This run uses the ASAP7 PDK with modified .lib files. The gates' delay, capacitance and power values were changed, so the results differ from those of the original ASAP7. The other PDK files (.lef, .gds, wire RC) are unchanged.

[src/rtl/id_forwarding_unit.sv]
`default_nettype none
`timescale 1ns/1ps
// ============================================================================
// Module   : id_forwarding_unit
// Brief    : Decode-stage operand forwarding for branches and JALR in a
//            5-stage RV32I pipeline. Chooses register file, WB result or MEM
//            result per source operand, with registered copies of the
//            selects and saturating forward-event counters.
// Revision : 1.0 - initial release
// ============================================================================
module id_forwarding_unit #(
    parameter int                  REG_ADDR_W    = 5,
    parameter int                  OPCODE_W      = 7,
    parameter int                  CNT_W         = 16,
    parameter logic [OPCODE_W-1:0] BRANCH_OPCODE = 7'b1100011,
    parameter logic [OPCODE_W-1:0] JALR_OPCODE   = 7'b1100111
) (
    input  logic                  clk,
    input  logic                  rst,
    input  logic [OPCODE_W-1:0]   ID_opcode,
    input  logic                  WB_cntl_RegWrite,
    input  logic                  MEM_cntl_RegWrite,
    input  logic [REG_ADDR_W-1:0] WB_WriteRegNum,
    input  logic [REG_ADDR_W-1:0] MEM_WriteRegNum,
    input  logic [REG_ADDR_W-1:0] EX_ReadRegNum1,
    input  logic [REG_ADDR_W-1:0] EX_ReadRegNum2,
    output logic [1:0]            ForwardA,
    output logic [1:0]            ForwardB,
    output logic [1:0]            ForwardA_q,
    output logic [1:0]            ForwardB_q,
    output logic [CNT_W-1:0]      fwd_mem_count,
    output logic [CNT_W-1:0]      fwd_wb_count
);

    localparam logic [1:0]       C_SEL_RF  = 2'b00;
    localparam logic [1:0]       C_SEL_WB  = 2'b01;
    localparam logic [1:0]       C_SEL_MEM = 2'b10;
    localparam logic [CNT_W-1:0] C_CNT_MAX = {CNT_W{1'b1}};
    localparam logic [CNT_W-1:0] C_CNT_ONE = {{(CNT_W-1){1'b0}}, 1'b1};

    logic w_fwdEnable;
    logic w_memWrites;
    logic w_wbWrites;
    logic w_memHit;
    logic w_wbHit;

    // Only branches and JALR read operands in decode; x0 is never a real producer.
    always_comb begin
        w_fwdEnable = (ID_opcode == BRANCH_OPCODE) || (ID_opcode == JALR_OPCODE);
        w_memWrites = MEM_cntl_RegWrite && (MEM_WriteRegNum != '0);
        w_wbWrites  = WB_cntl_RegWrite  && (WB_WriteRegNum  != '0);
    end

    // Per-operand select; MEM is checked first because it holds the younger write.
    always_comb begin
        ForwardA = C_SEL_RF;
        ForwardB = C_SEL_RF;
        if (w_fwdEnable) begin
            if (w_memWrites && (MEM_WriteRegNum == EX_ReadRegNum1)) begin
                ForwardA = C_SEL_MEM;
            end else if (w_wbWrites && (WB_WriteRegNum == EX_ReadRegNum1)) begin
                ForwardA = C_SEL_WB;
            end
            if (w_memWrites && (MEM_WriteRegNum == EX_ReadRegNum2)) begin
                ForwardB = C_SEL_MEM;
            end else if (w_wbWrites && (WB_WriteRegNum == EX_ReadRegNum2)) begin
                ForwardB = C_SEL_WB;
            end
        end
    end

    // A cycle counts once per source even when both operands use it.
    always_comb begin
        w_memHit = (ForwardA == C_SEL_MEM) || (ForwardB == C_SEL_MEM);
        w_wbHit  = (ForwardA == C_SEL_WB)  || (ForwardB == C_SEL_WB);
    end

    // One-cycle delayed copies of the selects.
    always_ff @(posedge clk or posedge rst) begin
        if (rst) begin
            ForwardA_q <= C_SEL_RF;
            ForwardB_q <= C_SEL_RF;
        end else begin
            ForwardA_q <= ForwardA;
            ForwardB_q <= ForwardB;
        end
    end

    // Forward-event counters that stick at all-ones instead of wrapping.
    always_ff @(posedge clk or posedge rst) begin
        if (rst) begin
            fwd_mem_count <= '0;
            fwd_wb_count  <= '0;
        end else begin
            if (w_memHit && (fwd_mem_count != C_CNT_MAX)) begin
                fwd_mem_count <= fwd_mem_count + C_CNT_ONE;
            end
            if (w_wbHit && (fwd_wb_count != C_CNT_MAX)) begin
                fwd_wb_count <= fwd_wb_count + C_CNT_ONE;
            end
        end
    end

endmodule
`default_nettype wire

[config.mk]
export PLATFORM = asap7
export DESIGN_NAME = id_forwarding_unit
export DESIGN_NICKNAME = d
export VERILOG_FILES = /design/src/rtl/id_forwarding_unit.sv
export SDC_FILE = /design/constraint.sdc
export NUM_CORES = 1
export LEC_CHECK = 0
export BUFFER_PORTS_ARGS = -buffer_cell BUFx2_ASAP7_75t_R
export CORE_MARGIN = 1
export CORE_UTILIZATION = 25
export CORNER = WC
export DETAILED_ROUTE_END_ITERATION = 16
export PLACE_DENSITY_LB_ADDON = 0.05
export SLEW_MARGIN = 0
export SYNTH_ARGS = -nofsm -noshare
export SYNTH_HDL_FRONTEND = slang
export SYNTH_SLANG_ARGS = --single-unit
export WC_NLDM_LIB_FILES = /design/modified/asap7sc7p5t_AO_RVT_SS_nldm_211120.lib /design/modified/asap7sc7p5t_INVBUF_RVT_SS_nldm_220122.lib /design/modified/asap7sc7p5t_OA_RVT_SS_nldm_211120.lib /design/modified/asap7sc7p5t_SIMPLE_RVT_SS_nldm_211120.lib /design/modified/asap7sc7p5t_SEQ_RVT_SS_nldm_220123.lib
[constraint.sdc]
# times in ps, capacitances in fF
create_clock -name clk -period 540 [get_ports clk]
set_input_delay 27 -clock clk [delete_from_list [all_inputs] [get_ports clk]]
set_output_delay 27 -clock clk [all_outputs]
set_load 0.5 [all_outputs]
[asap7_excerpts/config.mk]
# From asap7/config.mk (excerpt)
# The design's config.mk overrides what is set with ?=.
export DONT_USE_CELLS          = *x1p*_ASAP7* *xp*_ASAP7*
export DONT_USE_CELLS          += SDF* ICG*
export MIN_ROUTING_LAYER       ?= M2
export MIN_CLK_ROUTING_LAYER   ?= M4
export MAX_ROUTING_LAYER       ?= M7
[asap7_excerpts/tech.lef]
# From asap7/lef/asap7_tech_1x_201209.lef (excerpt)
LAYER M2
  TYPE ROUTING ;
  DIRECTION HORIZONTAL ;
  WIDTH 0.018 ;
  PITCH 0.045 0.036 ;
END M2
LAYER M3
  TYPE ROUTING ;
  DIRECTION VERTICAL ;
  PITCH 0.036 ;
  WIDTH 0.018 ;
END M3
LAYER M4
  TYPE ROUTING ;
  DIRECTION HORIZONTAL ;
  PITCH 0.048 ;
  WIDTH 0.024 ;
END M4
LAYER M5
  TYPE ROUTING ;
  DIRECTION VERTICAL ;
  PITCH 0.048 ;
  WIDTH 0.024 ;
END M5
LAYER M6
  TYPE ROUTING ;
  DIRECTION HORIZONTAL ;
  PITCH 0.064 ;
  WIDTH 0.032 ;
END M6
LAYER M7
  TYPE ROUTING ;
  DIRECTION VERTICAL ;
  PITCH 0.064 ;
  WIDTH 0.032 ;
  TYPE ROUTING ;
  DIRECTION VERTICAL ;
END M7
# From asap7/lef/asap7sc7p5t_28_R_1x_220121a.lef (excerpt)
SITE asap7sc7p5t
  CLASS CORE ;
  SIZE 0.054 BY 0.270 ;
END asap7sc7p5t
[asap7_excerpts/setRC.tcl]
# From asap7/setRC.tcl (excerpt)
# Resistance in kohm and capacitance in fF, per um of wire. Final timing uses extracted values instead.
set_layer_rc -layer M2 -resistance 4.62311E-02 -capacitance 1.84542E-01
set_layer_rc -layer M3 -resistance 3.63251E-02 -capacitance 1.53955E-01
set_layer_rc -layer M4 -resistance 2.03083E-02 -capacitance 1.89434E-01
set_layer_rc -layer M5 -resistance 1.93005E-02 -capacitance 1.71593E-01
set_layer_rc -layer M6 -resistance 1.18619E-02 -capacitance 1.76146E-01
set_layer_rc -layer M7 -resistance 1.25311E-02 -capacitance 1.47030E-01
set_wire_rc -signal -resistance 3.23151E-02 -capacitance 1.73323E-01
set_wire_rc -clock -resistance 5.13971E-02 -capacitance 1.44549E-01
[asap7_excerpts/modified/cells.lib]
/* Modified .lib (not the original ASAP7 values) */
/* An excerpt, not the whole library; the values are the modified ones that the flow read. It holds,
   for a selection of cell families, the type with the most instances after synthesis of run 1. It
   also covers part of the worst setup path after layout of run 1. Delay tables are given for some
   arcs of that path, cut to the rows and columns near its slews and loads. The other tables are
   samples, cut to their first index points. Units and nominal conditions, the same in each file,
   are given once. Other cells, attributes and tables are omitted. */
/* /design/modified/asap7sc7p5t_AO_RVT_SS_nldm_211120.lib (modified) */
library (asap7sc7p5t_AO_RVT_SS_nldm_211120) {
  delay_model : table_lookup;
  capacitive_load_unit (1,ff);
  leakage_power_unit : "1pW";
  time_unit : "1ps";
  voltage_unit : "1V";
  nom_voltage : 0.63;
  lu_table_template (delay_template_7x7_x1) {
    variable_1 : input_net_transition;
    variable_2 : total_output_net_capacitance;
  }
  cell (AO21x1_ASAP7_75t_R) {
    area : 0.08748;
    leakage_power () {
      value : 3015.63;
    }
    pin (Y) {
      direction : output;
      function : "(A1 * A2) + (B)";
      max_capacitance : 46.08;
      timing () {
        related_pin : "A1";
        timing_sense : positive_unate;
        timing_type : combinational;
        cell_rise (delay_template_7x7_x1) {
          index_1 ("5, 10, 20");
          index_2 ("0.72, 1.44, 2.88");
          values ( \
            "26.4928, 32.1303, 42.5168", \
            "27.8486, 33.4894, 43.8744", \
            "30.4707, 36.0747, 46.4631" \
          );
        }
      }
    }
    pin (A1) {
      direction : input;
      capacitance : 0.565957;
    }
    pin (A2) {
      direction : input;
      capacitance : 0.581077;
    }
    pin (B) {
      direction : input;
      capacitance : 0.582055;
    }
  }
}
/* /design/modified/asap7sc7p5t_INVBUF_RVT_SS_nldm_220122.lib (modified) */
library (asap7sc7p5t_INVBUF_RVT_SS_nldm_211120) {
  lu_table_template (delay_template_7x7_x1) {
    variable_1 : input_net_transition;
    variable_2 : total_output_net_capacitance;
  }
  power_lut_template (power_template_7x7_x1) {
    variable_1 : input_transition_time;
    variable_2 : total_output_net_capacitance;
  }
  cell (BUFx3_ASAP7_75t_R) {
    area : 0.08748;
    leakage_power () {
      value : 3705.79;
    }
    pin (Y) {
      direction : output;
      function : "A";
      max_capacitance : 92.16;
      timing () {
        related_pin : "A";
        timing_sense : positive_unate;
        timing_type : combinational;
        cell_rise (delay_template_7x7_x1) {
          index_1 ("5, 10");
          index_2 ("1.44, 2.88, 5.76");
          values ( \
            "14.048, 16.5017, 20.851", \
            "15.2001, 17.6434, 22.0011" \
          );
        }
      }
    }
    pin (A) {
      direction : input;
      capacitance : 0.78165;
    }
  }
  cell (INVx1_ASAP7_75t_R) {
    area : 0.04374;
    leakage_power () {
      value : 1485.03;
    }
    pin (Y) {
      direction : output;
      function : "!A";
      max_capacitance : 46.08;
      timing () {
        related_pin : "A";
        timing_sense : negative_unate;
        timing_type : combinational;
        cell_rise (delay_template_7x7_x1) {
          index_1 ("5, 10, 20");
          index_2 ("0.72, 1.44, 2.88");
          values ( \
            "6.16034, 9.06645, 14.8048", \
            "7.25741, 10.1836, 15.9285", \
            "9.4302, 12.4179, 18.1757" \
          );
        }
      }
      internal_power () {
        related_pin : "A";
        rise_power (power_template_7x7_x1) {
          index_1 ("5, 10, 20");
          index_2 ("0.72, 1.44, 2.88");
          values ( \
            "0.0651973, 0.0662038, 0.0669193", \
            "0.0633336, 0.0647682, 0.0656116", \
            "0.061198, 0.0621899, 0.0632468" \
          );
        }
      }
    }
    pin (A) {
      direction : input;
      capacitance : 0.607704;
    }
  }
}
/* /design/modified/asap7sc7p5t_OA_RVT_SS_nldm_211120.lib (modified) */
library (asap7sc7p5t_OA_RVT_SS_nldm_211120) {
  lu_table_template (delay_template_7x7_x1) {
    variable_1 : input_net_transition;
    variable_2 : total_output_net_capacitance;
  }
  cell (OAI21x1_ASAP7_75t_R) {
    area : 0.11664;
    leakage_power () {
      value : 3188.38;
    }
    pin (Y) {
      direction : output;
      function : "(!A1 * !A2) + (!B)";
      max_capacitance : 46.08;
      timing () {
        related_pin : "A1";
        timing_sense : negative_unate;
        timing_type : combinational;
        cell_rise (delay_template_7x7_x1) {
          index_1 ("5, 10, 20");
          index_2 ("0.72, 1.44");
          values ( \
            "14.2054, 18.601", \
            "15.5315, 19.9063", \
            "18.3755, 22.7613" \
          );
        }
      }
    }
    pin (A1) {
      direction : input;
      capacitance : 1.02824;
    }
    pin (A2) {
      direction : input;
      capacitance : 0.874367;
    }
    pin (B) {
      direction : input;
      capacitance : 1.16756;
    }
  }
}
/* /design/modified/asap7sc7p5t_SIMPLE_RVT_SS_nldm_211120.lib (modified) */
library (asap7sc7p5t_SIMPLE_RVT_SS_nldm_211120) {
  lu_table_template (delay_template_7x7_x1) {
    variable_1 : input_net_transition;
    variable_2 : total_output_net_capacitance;
  }
  power_lut_template (power_template_7x7_x1) {
    variable_1 : input_transition_time;
    variable_2 : total_output_net_capacitance;
  }
  cell (AND2x2_ASAP7_75t_R) {
    area : 0.08748;
    leakage_power () {
      value : 4449.17;
    }
    pin (Y) {
      direction : output;
      function : "(A * B)";
      max_capacitance : 92.16;
      timing () {
        related_pin : "B";
        timing_sense : positive_unate;
        timing_type : combinational;
        cell_rise (delay_template_7x7_x1) {
          index_1 ("20, 40");
          index_2 ("1.44, 2.88");
          values ( \
            "28.5903, 33.5201", \
            "34.0644, 38.9742" \
          );
        }
      }
    }
    pin (A) {
      direction : input;
      capacitance : 0.56832;
    }
    pin (B) {
      direction : input;
      capacitance : 0.622793;
    }
  }
  cell (NAND3x1_ASAP7_75t_R) {
    area : 0.16038;
    leakage_power () {
      value : 2506.16;
    }
    pin (Y) {
      direction : output;
      function : "(!A) + (!B) + (!C)";
      max_capacitance : 46.08;
      timing () {
        related_pin : "A";
        timing_sense : negative_unate;
        timing_type : combinational;
        cell_rise (delay_template_7x7_x1) {
          index_1 ("20, 40");
          index_2 ("2.88, 5.76, 11.52");
          values ( \
            "21.7566, 33.8324, 57.5157", \
            "26.301, 38.5707, 62.313" \
          );
        }
      }
    }
    pin (A) {
      direction : input;
      capacitance : 1.56689;
    }
    pin (B) {
      direction : input;
      capacitance : 1.52244;
    }
    pin (C) {
      direction : input;
      capacitance : 1.45506;
    }
  }
  cell (NOR2x1_ASAP7_75t_R) {
    area : 0.08748;
    leakage_power () {
      value : 3354.27;
    }
    pin (Y) {
      direction : output;
      function : "(!A * !B)";
      max_capacitance : 46.08;
      timing () {
        related_pin : "A";
        timing_sense : negative_unate;
        timing_type : combinational;
        cell_rise (delay_template_7x7_x1) {
          index_1 ("5, 10");
          index_2 ("0.72, 1.44, 2.88");
          values ( \
            "14.363, 19.1526, 28.6273", \
            "16.0441, 20.8692, 30.3828" \
          );
        }
      }
    }
    pin (A) {
      direction : input;
      capacitance : 0.940205;
    }
    pin (B) {
      direction : input;
      capacitance : 0.955654;
    }
  }
  cell (OR3x1_ASAP7_75t_R) {
    area : 0.08748;
    leakage_power () {
      value : 3112.51;
    }
    pin (Y) {
      direction : output;
      function : "(A) + (B) + (C)";
      max_capacitance : 46.08;
    }
    pin (A) {
      direction : input;
      capacitance : 0.746883;
    }
    pin (B) {
      direction : input;
      capacitance : 0.694828;
    }
    pin (C) {
      direction : input;
      capacitance : 0.695537;
    }
  }
  cell (OR5x1_ASAP7_75t_R) {
    area : 0.11664;
    pin (Y) {
      direction : output;
      function : "(A) + (B) + (C) + (D) + (E)";
      max_capacitance : 46.08;
      timing () {
        related_pin : "E";
        timing_sense : positive_unate;
        timing_type : combinational;
        cell_fall (delay_template_7x7_x1) {
          index_1 ("20, 40");
          index_2 ("1.44, 2.88");
          values ( \
            "53.3245, 60.7008", \
            "55.357, 62.7529" \
          );
        }
      }
    }
    pin (A) {
      direction : input;
      capacitance : 0.656959;
    }
    pin (B) {
      direction : input;
      capacitance : 0.591245;
    }
    pin (C) {
      direction : input;
      capacitance : 0.589144;
    }
    pin (D) {
      direction : input;
      capacitance : 0.590885;
    }
    pin (E) {
      direction : input;
      capacitance : 0.641471;
    }
  }
  cell (TIEHIx1_ASAP7_75t_R) {
    area : 0.04374;
    leakage_power () {
      value : 2.64074;
    }
    pin (H) {
      direction : output;
      function : "1";
    }
  }
  cell (XNOR2x2_ASAP7_75t_R) {
    area : 0.16038;
    leakage_power () {
      value : 6166.32;
    }
    pin (Y) {
      direction : output;
      function : "(A * B) + (!A * !B)";
      max_capacitance : 92.16;
      timing () {
        related_pin : "A";
        timing_sense : positive_unate;
        timing_type : combinational;
        when : "B";
        cell_rise (delay_template_7x7_x1) {
          index_1 ("5, 10");
          index_2 ("1.44, 2.88, 5.76");
          values ( \
            "21.2691, 25.1943, 31.9764", \
            "22.1518, 26.0784, 32.8611" \
          );
        }
      }
      internal_power () {
        related_pin : "B";
        when : "!A";
        rise_power (power_template_7x7_x1) {
          index_1 ("5, 10, 20");
          index_2 ("1.44, 2.88, 5.76");
          values ( \
            "0.197362, 0.200178, 0.202903", \
            "0.195556, 0.198312, 0.201049", \
            "0.193774, 0.196547, 0.199297" \
          );
        }
      }
    }
    pin (A) {
      direction : input;
      capacitance : 1.09165;
    }
    pin (B) {
      direction : input;
      capacitance : 1.03914;
    }
  }
}
/* /design/modified/asap7sc7p5t_SEQ_RVT_SS_nldm_220123.lib (modified) */
library (asap7sc7p5t_SEQ_RVT_SS_nldm_220123) {
  lu_table_template (delay_template_7x7) {
    variable_1 : input_net_transition;
    variable_2 : total_output_net_capacitance;
  }
  power_lut_template (passive_power_template_7x1) {
    variable_1 : input_transition_time;
  }
  cell (DFFASRHQNx1_ASAP7_75t_R) {
    area : 0.37908;
    leakage_power () {
      value : 8168.96;
    }
    pin (QN) {
      direction : output;
      function : "IQN";
      max_capacitance : 46.08;
      timing () {
        related_pin : "CLK";
        timing_sense : non_unate;
        timing_type : rising_edge;
        cell_fall (delay_template_7x7) {
          index_1 ("20, 40, 80");
          index_2 ("1.44, 2.88, 5.76");
          values ( \
            "82.8498, 95.2067, 113.081", \
            "88.8566, 101.222, 119.084", \
            "98.4718, 110.838, 128.718" \
          );
        }
      }
    }
    pin (CLK) {
      direction : input;
      capacitance : 0.499079;
      internal_power () {
        when : "(!D * !RESETN * !SETN * !QN)";
        rise_power (passive_power_template_7x1) {
          index_1 ("5, 10");
          values ( \
            "0.108257, 0.107455" \
          );
        }
      }
    }
    pin (D) {
      direction : input;
      capacitance : 0.606983;
    }
    pin (RESETN) {
      direction : input;
      capacitance : 0.809629;
    }
    pin (SETN) {
      direction : input;
      capacitance : 1.18037;
    }
    ff (IQN,IQNN) {
      clear : "!SETN";
      clocked_on : "CLK";
      next_state : "!D";
      preset : "!RESETN";
    }
  }
}
(results with the modified .lib)
Word-level counts from Yosys, hierarchy flattened
Index checks and enable logic that the tools add are counted.

storage, ports and cells
  register bits after elaboration = 36
  latch bits = 0
  RAM bits = 0
  memory bits (read-only) = 0
  input port bits = 31
  output and inout port bits = 40
  memories kept = 0

operators by class
  add/subtract/negate cells = 2
  $mul = 0
  divide/modulo/power cells = 0
  $lt $le $gt $ge = 0
  equality and inequality tests = 12
  shift operators = 0
  multiplexer cells = 6
  bitwise operators = 0
  reductions and logical operators = 13

operators by type and width
  cell                     count
  $add A16 B1 Y16 const B  2
  $ne A16 B16 Y1 const B   2
  $eq A5 B5 Y1             4
  $eq A7 B7 Y1 const B     2
  $reduce_bool A5 Y1       2
  $logic_and A1 B1 Y1      8
  $mux W2                  4
  $eq A2 B1 Y1 const B     2
  $eq A2 B2 Y1 const B     2
  $logic_or A1 B1 Y1       3
  $mux W1                  2

Longest topological paths before layout
Gate-level depths: netlist of run 1.

  word-level depth = 9
  mapped depth = 8
  depth with buffers taken out = 7

Worst setup path before layout of run 1
OpenSTA, ideal clock, no wires.

  path type = reg-to-reg
  start = reg fwd_mem_count[3]
  end = reg fwd_mem_count[5]
  setup time = 29.1 ps
  arrival time = 362.8 ps
  data required time = 510.9 ps
  setup slack = 148.1 ps
  cell stages (with the launch flop) = 8
  clock period less this slack = 391.9 ps
  path through = DFFASRHQNx1 -> OR5x1 -> OR3x1 -> OR5x1 -> NAND3x1 -> BUFx2 -> OR3x1 -> AND2x2

between the ends
  longest elaborated chain between the ends = 2
  elaborated cells on any way between the ends = 3
  those cells by class = 1 x add/sub; 1 x eq/ne; 1 x reduce/logical

ends and longest elaborated chain
  what                                                     line  text
  start: declaration                                       31    output logic [CNT_W-1:0] fwd_mem_count,
  start signal: assignment                                 96    fwd_mem_count <= fwd_mem_count + C_CNT_ONE;
  branches (longest 2 deep; another with $add A16 B1 Y16)  n/a

Several ways; the timed one is not identified.
A chain may end at the register's enable or synchronous reset.

Worst setup path in the final report of run 1
  start = reg fwd_mem_count[3]
  end = reg fwd_mem_count[3]

Same word-level chain as after synthesis.

The excerpt's cells in the synthesized netlist of run 1
cells by type
  library cell                   count  area (um^2)
  INVx1                          41     1.793
  DFFASRHQNx1                    36     13.647
  XNOR2x2                        28     4.491
  AND2x2                         13     1.137
  OR3x1                          13     1.137
  OR5x1                          10     1.166
  OAI21x1                        7      0.816
  NAND3x1                        2      0.321
  AO21x1                         2      0.175
  NOR2x1                         2      0.175
  BUFx3                          1      0.087
  TIEHIx1                        1      0.044
  types not in the excerpt (15)  43     5.190
  total                          199    30.181

Worst setup path after layout of run 1, arc by arc
Loads are pin plus wire capacitance. Wire resistance can move a delay away from a plain table lookup.

start of the path
  path type = reg-to-reg
  launch clock arrival = 53.0 ps

arcs
  library cell  timing arc  edges         wire delay to the input (ps)  input slew (ps)  fanout  load capacitance (fF)  cell delay (ps)
  DFFASRHQNx1   CLK to QN   rise to fall  0.0                           24.4             4       3.47                   100.1
  OR5x1         D to Y      fall to fall  0.4                           58.3             6       5.42                   73.7
  OR3x1         A to Y      fall to fall  1.2                           51.1             4       3.40                   45.3
  OR5x1         E to Y      fall to fall  0.3                           31.0             1       1.70                   55.7
  NAND3x1       A to Y      fall to rise  0.2                           24.9             7       6.45                   37.5
  OR3x1         C to Y      rise to rise  0.4                           72.2             4       3.65                   38.2
  OR3x1         C to Y      rise to rise  0.5                           39.3             2       1.81                   25.8
  AND2x2        B to Y      rise to rise  0.1                           21.1             1       0.66                   26.2

at the end point
  arrival time = 458.7 ps
  data required time = 570.3 ps
  setup slack = 111.5 ps

(results with the modified .lib)
==> impl_metrics.csv, run 1 <==
group,metric,value,unit
timing,finClkSkew,3.459,ps
job,max_cap_viol_count,0,
clock_network,cts_root_buf,"BUFx4",
power,p_leak,0.8111,uW
power,ir_drop,0.8874,mV
clock_network,cts.sinks,36,
timing,rsz0062_at_grt,"false",
finish,num-fill-cells,617,
logic_synthesis,synth_most_common_cell,"INVx1",
logic_synthesis,ys_ff_latch,36,
clock_network,ctsResizeCount,0,
die,core_area,117.8,sq um
logic_synthesis,ys.flop_type,"DFFASRHQNx1",
logic_synthesis,syn_area,30.18,sq um
finish,layout-drive-gt1-share,45.34,%
clock_network,clkLatencyLatePin,53,ps
critical_path,r2r_slack,112,ps
timing,setup_viol,0,
die,io_pins,71,
critical_path,r2r_end,"fwd_mem_count[3]$_DFFE_PP0P_",
grt,grt_usage,4.763,%
die,num_rows,40,
logic_synthesis,async_flop_share,100.0,%
timing,fmax,2.334,GHz
critical_path,critical-path-slowest-cell,"DFFASRHQNx1",
placed_design,io_buffers,69,
die,start_util,25.62,%
drt,drt_iter0_drc,20,
logic_synthesis,yosys_warnings,1,
clock_network,htree_num_levels,2,
timing,period_needed,428.5,ps
finish,final_nets,341,
drt,via_per_inst,5.320,
critical_path,rr_worst_depth,7,
logic_synthesis,synthDistinctLibCells,27,
timing,tightest_slew,181.7,ps
clock_network,postCtsSetupBuffers,0,
drt,totalWireLength,635,um
logic_synthesis,yosysTopAreaCell,"DFFASRHQNx1",
finish,n_antenna_cell,0,
logic_synthesis,synth_top_area_share,45.22,%
critical_path,path_delay_family,"simple AND/OR/NAND/NOR gates",
critical_path,path_buf_inv,0,
clock_network,hold_buffers,0,
timing,timing.slew.headroom,43.21,%
clock_network,cts_made_buffers,5,
hold_path,holdCritPathClass,"input port to async pin",
critical_path,r2r-start,"fwd_mem_count[3]$_DFFE_PP0P_",
logic_synthesis,synth_commonest_cells,"41 x INVx1, 36 x DFFASRHQNx1, 28 x XNOR2x2, 13 x AND2x2, 13 x OR3x1",
critical_path,worstPathMaxFanout,7,
power,total_power,66.05,uW
drt,ant_nets,0,
die,die_w,12.99,um
logic_synthesis,syn_area_per_cell,0.1517,sq um
clock_network,path_clk_slew,24,ps
logic_synthesis,synth_area_leaders,"DFFASRHQNx1 45%, XNOR2x2 15%, INVx1 5.9%",
grt,grt_overflow_total,0,
logic_synthesis,ys_seq_area_share,45.22,%
finish,syn_to_final_growth,32.17,%
clock_network,cts_tree,"built",
critical_path,critPathArrivalTime,459,ps
critical_path,path_class,"flip-flop to flip-flop",
logic_synthesis,syn_inst,199,
timing,hold_violations,0,
run_status,status,"completed",
power,p_per_area,1656,nW/um^2
grt,grt_pass1_wl,1.002,mm
die,die_area,168.7,sq um
placed_design,gp_congestion,0.5191,
drt,vias,2080,
critical_path,cpMostUsedCell,"OR3x1",
clock_network,clk_path_buf_depth,2,
grt,grt_pass1_vias,2136,
critical_path,critPathMaxStageDelay,100,ps
critical_path,cp-start-kind,"flip-flop",
drt,post-route-drc-count,0,
timing,post-route-period-util,79.34,%
placed_design,hpwl,524.4,um
critical_path,path_cells,"OR5x1 > OR3x1 > OR5x1 > NAND3x1 > OR3x1 > OR3x1 > AND2x2",
timing,drv_slew,0,
drt,drtPass1Iterations,3,
critical_path,cp_data_required_time,570,ps
die,die_y,12.99,um
grt,grt_max_degree,37,
critical_path,cp-end-kind,"flip-flop",
drt,routedWlPerCell,1.624,um
timing,final.setup.tns,0,ps
-- cell families (layout without fill, tap and decap cells) --
group | after synthesis | count (layout) | synth area share [%]
AO/OA/AOI/OAI | 12 | 12 | 4.348
XOR/XNOR | 41 | 41 | 21.93
buffers and inverters | 43 | 120 | 6.473
flip-flops | 36 | 36 | 45.22
other | 1 | 36 | 0.1449
AND/OR/NAND/NOR | 66 | 66 | 21.88
-- final cells by class --
class | instances | area (sq um) | area share (%)
multi-input cells | 119 | 14.54 | 36.44
flip-flops and latches | 36 | 13.65 | 34.21
repair buffers | 71 | 5.176 | 12.98
well taps | 80 | 2.333 | 5.848
inverters | 41 | 1.793 | 4.496
tie cells | 36 | 1.575 | 3.947
clock buffers | 6 | 0.7144 | 1.791
clock inverters | 2 | 0.1166 | 0.2924
-- power by group --
| part | total (uW) | internal, uW | switching (uW) |
|---|---|---|---|
| logic | 11.9 | 3.94 | 7.28 |
| registers | 20.1 | 19.7 | 0.275 |
| clock network | 34.1 | 10.4 | 23.7 |
-- layout by cell type, fill, tap and decap left out --
master       instances
OR3x1               13
OR4x1                9
OAI21x1              7
AO21x1               2
DFFASRHQNx1         36
AND5x1               2
XNOR2x1              3
NAND2x1              2
AND2x2              13
AND4x2               1
XOR2x2              10
NAND3x1              2
AND4x1               1
BUFx2               71
OR4x2                2
AND3x1               1
OR2x4                1
INVx1               42
OR2x2                6
TIEHIx1             36
XNOR2x2             28
BUFx4                5
OR5x1               10
AOI21x1              1
BUFx10               1
NOR3x1               1
INVx3                1
NOR2x1               2
OA21x2               2
-- worst reg2reg max path, stage delays in order, from the launching register on --
cell	delay, ps
DFFASRHQNx1	100
OR5x1	74
OR3x1	47
OR5x1	56
NAND3x1	38
OR3x1	39
OR3x1	26
AND2x2	26
-- flip-flops by register name (all words and copies together) (netlist names) --
signal         flops
ForwardA_q         2
ForwardB_q         2
fwd_mem_count     16
fwd_wb_count      16
-- per-layer routing --
layer / routed length [um] / part of all wire [%] / GRT usage, %
M7: 0 / 0 / 0
M6: 0 / 0 / 0
M5: 37 / 5.8 / 2.274
M4: 66 / 10 / 2.967
M3: 269 / 42 / 8.166
M2: 261 / 41 / 10.37
-- per-stage QoR --
step	cells	worst slack, ps	util [%]	hold WS [ps]	cell area (sq um)
floorplan	234	148.1	-	64.71	31.71
global placement	383	107.6	33.16	75.30	39.06
detailed placement	383	109.1	33.16	73.69	39.06
CTS	391	106.2	33.86	28.81	39.89
global route	391	92.12	33.86	28.65	39.89
finish	391	111.5	33.86	27.27	39.89
-- how the worst max path moves through the flow --
stage	end	cells past startpoint	slack, ps	start
detailed placement	fwd_mem_count[3]$_DFFE_PP0P_	7	109	fwd_mem_count[3]$_DFFE_PP0P_
global placement	fwd_mem_count[3]$_DFFE_PP0P_	7	108	fwd_mem_count[3]$_DFFE_PP0P_
CTS	fwd_wb_count[4]$_DFFE_PP0P_	6	106	fwd_wb_count[1]$_DFFE_PP0P_
floorplan	fwd_mem_count[5]$_DFFE_PP0P_	7	148	fwd_mem_count[3]$_DFFE_PP0P_
finish	fwd_mem_count[3]$_DFFE_PP0P_	7	112	fwd_mem_count[3]$_DFFE_PP0P_
global route	fwd_wb_count[4]$_DFFE_PP0P_	6	92	fwd_wb_count[1]$_DFFE_PP0P_
Power figures use the tool's default switching activity.
==> inputs of run 2 (changes only) <==
==> constraint.sdc (replaced) <==
# times in ps, capacitances in fF
create_clock -name clk -period 448 [get_ports clk]
set_input_delay 22.4 -clock clk [delete_from_list [all_inputs] [get_ports clk]]
set_output_delay 22.4 -clock clk [all_outputs]
set_load 0.5 [all_outputs]
(results with the modified .lib)
==> run 2 against run 1 <==
Die area did not move. Wire length rose by 1.1%. Non-clock buffer count up 6.
==> impl_metrics.csv, run 2 (synthesis results as in run 1) <==
group,metric,value,unit
run_status,status,"completed",
clock_network,path_clk_slew,23,ps
die,num_rows,40,
drt,wl_m4,64,um
timing,finClkSkew,3.144,ps
clock_network,cts_made_buffers,5,
clock_network,postCtsSetupBuffers,0,
finish,final_cells,396,
placed_design,gp_congestion,0.5227,
die,die_w,12.99,um
drt,wirelength_m2,265,um
grt,grt_pass1_vias,2133,
placed_design,hpwl,521.3,um
critical_path,worstPathMaxFanout,11,
finish,top_regs,"fwd_mem_count: 16 flops, fwd_wb_count: 16 flops",
clock_network,clkLatencyLatePin,53,ps
critical_path,critPathMaxStageDelay,99,ps
die,die_area,168.7,sq um
critical_path,rr_worst_depth,7,
timing,post-route-period-util,89.64,%
die,start_util,25.62,%
finish,num-fill-cells,618,
clock_network,cts_root_buf,"BUFx4",
die,core_area,117.8,sq um
timing,fmax,2.490,GHz
grt,grt_usage,4.848,%
timing,final.setup.tns,0,ps
drt,ant_nets,0,
critical_path,r2r_end,"fwd_mem_count[9]$_DFFE_PP0P_",
critical_path,cp_data_required_time,475,ps
die,die_y,12.99,um
job,max_cap_viol_count,0,
timing,hold_violations,0,
drt,totalWireLength,642,um
critical_path,r2r-start,"fwd_mem_count[3]$_DFFE_PP0P_",
clock_network,cts.sinks,36,
power,p_leak,0.8236,uW
placed_design,io_buffers,69,
critical_path,critical-path-slowest-cell,"DFFASRHQNx1",
critical_path,cp-end-kind,"flip-flop",
finish,n_antenna_cell,0,
critical_path,critPathArrivalTime,429,ps
critical_path,path_cells,"OR5x1 > OR3x1 > OR5x1 > NAND3x1 > BUFx2 > OR3x1 > AND2x2",
drt,via_per_inst,5.419,
timing,rsz0062_at_grt,"false",
drt,post-route-drc-count,0,
finish,syn_to_final_growth,33.38,%
timing,period_needed,401.6,ps
clock_network,ctsResizeCount,0,
power,p_per_area,1942,nW/um^2
die,io_pins,71,
critical_path,path_buf_inv,1,
timing,setup_viol,0,
hold_path,holdCritPathClass,"input port to async pin",
drt,vias,2146,
critical_path,cp-start-kind,"flip-flop",
power,ir_drop,1.080,mV
clock_network,htree_num_levels,2,
critical_path,r2r_slack,46,ps
grt,grt_overflow_total,0,
finish,final_nets,347,
timing,drv_slew,0,
clock_network,hold_buffers,0,
finish,final_cell_mix,"77 x BUFx2, 42 x INVx1, 36 x DFFASRHQNx1, 36 x TIEHIx1, 28 x XNOR2x2",
timing,tightest_slew,180.4,ps
placed_design,place_inst,389,
drt,drtPass1Iterations,3,
finish,layout_commonest_cell,"BUFx2",
critical_path,path_class,"flip-flop to flip-flop",
timing,timing.slew.headroom,43.63,%
clock_network,clk_path_buf_depth,2,
grt,grt_pass1_wl,1.019,mm
finish,layout-drive-gt1-share,46.20,%
clock_network,cts_tree,"built",
critical_path,path_delay_family,"simple AND/OR/NAND/NOR gates",
drt,route.m3.wl,276,um
drt,routedWlPerCell,1.621,um
drt,drt_iter0_drc,59,
grt,grt_max_degree,37,
-- run 2: changes by cell type in the layout (fill, tap and decap cells not counted), sizes merged --
cell  change
BUF       +6
INV       -1
-- run 2: cell type report --
| type | instances | area (sq um) | share of cell area (%) |
|---|---|---|---|
| timing repair buffer | 77 | 5.613 | 13.94 |
| tap | 80 | 2.333 | 5.795 |
| clock buffer | 6 | 0.7144 | 1.775 |
| inverter | 41 | 1.793 | 4.455 |
| clock inverter | 1 | 0.04374 | 0.1087 |
| tie | 36 | 1.575 | 3.912 |
| multi-input combinational | 119 | 14.54 | 36.11 |
| sequential | 36 | 13.65 | 33.90 |
-- run 2: per-stage QoR --
| stage | setup slack [ps] | util (%) | hold WS, ps | total power (uW) | instance area (sq um) |
|---|---|---|---|---|---|
| floorplan | 56.11 | - | 60.11 | 33.62 | 31.71 |
| global placement | 49.73 | 33.53 | 75.58 | 39.07 | 39.50 |
| detailed placement | 48.43 | 33.53 | 74.57 | 39.09 | 39.50 |
| CTS | 43.77 | 34.17 | 25.43 | 80.10 | 40.26 |
| global route | 32.59 | 34.17 | 24.86 | 84.02 | 40.26 |
| finish | 46.39 | 34.17 | 24.55 | 78.17 | 40.26 |
-- run 2: worst max path at each step --
| stage | startpoint | endpoint | cells past startpoint |
|---|---|---|---|
| after floorplan | fwd_mem_count[3]$_DFFE_PP0P_ | fwd_mem_count[5]$_DFFE_PP0P_ | 7 |
| after global placement | fwd_mem_count[3]$_DFFE_PP0P_ | fwd_mem_count[9]$_DFFE_PP0P_ | 7 |
| after detailed placement | fwd_mem_count[3]$_DFFE_PP0P_ | fwd_mem_count[9]$_DFFE_PP0P_ | 7 |
| after CTS | fwd_mem_count[3]$_DFFE_PP0P_ | fwd_mem_count[9]$_DFFE_PP0P_ | 7 |
| after global routing | fwd_mem_count[3]$_DFFE_PP0P_ | fwd_mem_count[9]$_DFFE_PP0P_ | 7 |
| final | fwd_mem_count[3]$_DFFE_PP0P_ | fwd_mem_count[9]$_DFFE_PP0P_ | 7 |
-- run 2: report_power, final --
group / total (uW) / switching, uW / leakage [uW] / internal [uW]
combinational: 14.3 / 8.85 / 0.651 / 4.79
sequential: 24.1 / 0.201 / 0.155 / 23.7
clock: 39.8 / 27.7 / 0.0171 / 12.1
-- run 2: worst reg2reg max path, stage by stage, from the launching register on --
cell,delay [ps]
DFFASRHQNx1,99
OR5x1,61
OR3x1,42
OR5x1,57
NAND3x1,18
BUFx2,39
OR3x1,31
AND2x2,27
-- run 2: routing by layer --
layer | vias up | part of all wire, % | GRT usage (%)
M1 | 837 | - | -
M2 | 1154 | 41 | 10.71
M3 | 117 | 43 | 8.476
M4 | 38 | 10 | 2.680
M5 | 0 | 5.3 | 2.274
M6 | 0 | 0 | 0
M7 | - | 0 | 0
==> inputs of run 3 (changes only) <==
--- a/config.mk
+++ b/config.mk
@@ -11,6 +11,7 @@
 export CORNER = WC
 export DETAILED_ROUTE_END_ITERATION = 16
 export PLACE_DENSITY_LB_ADDON = 0.05
+export RECOVER_POWER = 100
 export SLEW_MARGIN = 0
 export SYNTH_ARGS = -nofsm -noshare
 export SYNTH_HDL_FRONTEND = slang
(results with the modified .lib)
==> run 3 against run 2 <==
Die area unchanged. Setup slack about the same. Critical path depth stayed put. Sequential share of layout area barely moved. Utilization is essentially flat. Clock-buffer cell count unchanged. Non-clock buffer count unchanged. Register-to-register slack barely moved. Clock power hardly changed. Final cell count unchanged. Critical path type unchanged. Largest cell class unchanged.
==> impl_metrics.csv, run 3 (synthesis results as in run 1) <==
group,metric,value,unit
critical_path,path_class,"flip-flop to flip-flop",
clock_network,path_clk_slew,23,ps
timing,timing.slew.headroom,43.63,%
critical_path,cp_data_required_time,475,ps
die,die_w,12.99,um
drt,post-route-drc-count,0,
finish,num-fill-cells,619,
grt,grt_overflow_total,0,
clock_network,hold_buffers,0,
placed_design,io_buffers,69,
job,max_cap_viol_count,0,
grt,grt_pass1_wl,1.019,mm
die,die_y,12.99,um
clock_network,cts_made_buffers,5,
critical_path,cp-start-kind,"flip-flop",
finish,top_regs,"fwd_mem_count: 16 flops, fwd_wb_count: 16 flops",
drt,drtPass1Iterations,3,
timing,whs,24.55,ps
timing,setup_viol,0,
run_status,status,"completed",
hold_path,holdCritPathClass,"input port to async pin",
timing,fmax,2.490,GHz
drt,totalWireLength,641,um
timing,rsz0062_at_grt,"false",
drt,wirelength_m2,265,um
die,num_rows,40,
critical_path,critPathMaxStageDelay,99,ps
timing,finClkSkew,3.258,ps
critical_path,cp-end-kind,"flip-flop",
drt,vias,2156,
power,ir_drop,1.228,mV
timing,drv_slew,0,
finish,final_cell_mix,"77 x BUFx2, 42 x INVx1, 36 x DFFASRHQNx1, 36 x TIEHIx1, 28 x XNOR2x2",
critical_path,rr_worst_depth,7,
clock_network,ctsResizeCount,0,
clock_network,clk_path_buf_depth,2,
critical_path,worstPathMaxFanout,11,
placed_design,gp_congestion,0.5227,
clock_network,cts.sinks,36,
power,p_leak,0.8218,uW
power,p_per_area,1940,nW/um^2
critical_path,cp-startpoint,"fwd_mem_count[3]$_DFFE_PP0P_",
critical_path,r2r-start,"fwd_mem_count[3]$_DFFE_PP0P_",
critical_path,critPathArrivalTime,429,ps
clock_network,htree_num_levels,2,
grt,grt_pass1_vias,2133,
drt,routedWlPerCell,1.619,um
timing,tightest_slew,180.4,ps
finish,n_antenna_cell,0,
power,total_power,78.08,uW
finish,fin_area,40.24,sq um
finish,layout_commonest_cell,"BUFx2",
timing,period_needed,401.6,ps
finish,syn_to_final_growth,33.33,%
finish,layout-drive-gt1-share,45.89,%
grt,grt_max_degree,37,
drt,via_per_inst,5.444,
placed_design,hpwl,521.3,um
clock_network,cts_tree,"built",
finish,final_nets,347,
clock_network,cts_root_buf,"BUFx4",
timing,post-route-period-util,89.65,%
die,start_util,25.62,%
drt,route.m3.wl,276,um
clock_network,clkLatencyLatePin,53,ps
die,core_area,117.8,sq um
placed_design,post_dp_cell_area,39.50,sq um
timing,hold_violations,0,
critical_path,critical-path-slowest-cell,"DFFASRHQNx1",
die,die_area,168.7,sq um
drt,drt_iter0_drc,59,
clock_network,postCtsSetupBuffers,0,
critical_path,path_cells,"OR5x1 > OR3x1 > OR5x1 > NAND3x1 > BUFx2 > OR3x1 > AND2x2",
drt,wl_m4,64,um
die,io_pins,71,
drt,ant_nets,0,
grt,grt_usage,4.848,%
timing,final.setup.tns,0,ps
-- run 3: cell count changes in the layout (fill, tap and decap cells not counted) --
cell	delta
AND4x1	+1
AND4x2	-1
-- run 3: power by group --
group / internal (uW) / leakage [uW] / switching [uW]
Combinational: 4.78 / 0.649 / 8.85
Sequential: 23.7 / 0.155 / 0.201
Clock: 12.1 / 0.0171 / 27.6
Total: 40.6 / 0.822 / 36.7
-- run 3: stage by stage --
stage	setup WS [ps]	std cells	util, %
2_1_floorplan	56.11	234	-
3_3_place_gp	49.73	389	33.53
3_5_place_dp	48.43	389	33.53
4_1_cts	43.77	396	34.17
5_1_grt	32.46	396	34.16
6_report	46.38	396	34.16
-- run 3: layout make-up --
class | count | area [sq um] | area share [%]
multi-input cells | 119 | 14.52 | 36.09
clock buffers | 6 | 0.7144 | 1.775
inverters | 41 | 1.793 | 4.457
well taps | 80 | 2.333 | 5.797
flip-flops and latches | 36 | 13.65 | 33.91
repair buffers | 77 | 5.613 | 13.95
tie cells | 36 | 1.575 | 3.913
clock inverters | 1 | 0.04374 | 0.1087
-- run 3: routing by layer --
| layer | vias to the layer above | track usage, % | part of all wire [%] |
|---|---|---|---|
| M1 | 837 | - | - |
| M2 | 1164 | 10.71 | 41 |
| M3 | 117 | 8.476 | 43 |
| M4 | 38 | 2.680 | 10 |
| M5 | 0 | 2.274 | 5.3 |
| M6 | 0 | 0 | 0 |
| M7 | - | 0 | 0 |
-- run 3: worst paths after layout --
check	endpoint	slack (ps)
max	fwd_mem_count[9]$_DFFE_PP0P_	46
min	fwd_mem_count[2]$_DFFE_PP0P_	25
max reg2reg	fwd_mem_count[9]$_DFFE_PP0P_	46
min reg2reg	fwd_wb_count[15]$_DFFE_PP0P_	74
max in group asynchronous	fwd_wb_count[10]$_DFFE_PP0P_	386
min in group clk	ForwardB_q[1]$_DFF_PP0_	34
-- run 3: critical path: cells and delay by family, from the launching register on --
family | cells | cell delay (ps)
DFF | 1 | 99
and+or+nand+nor | 6 | 233
buffers and inverters | 1 | 39
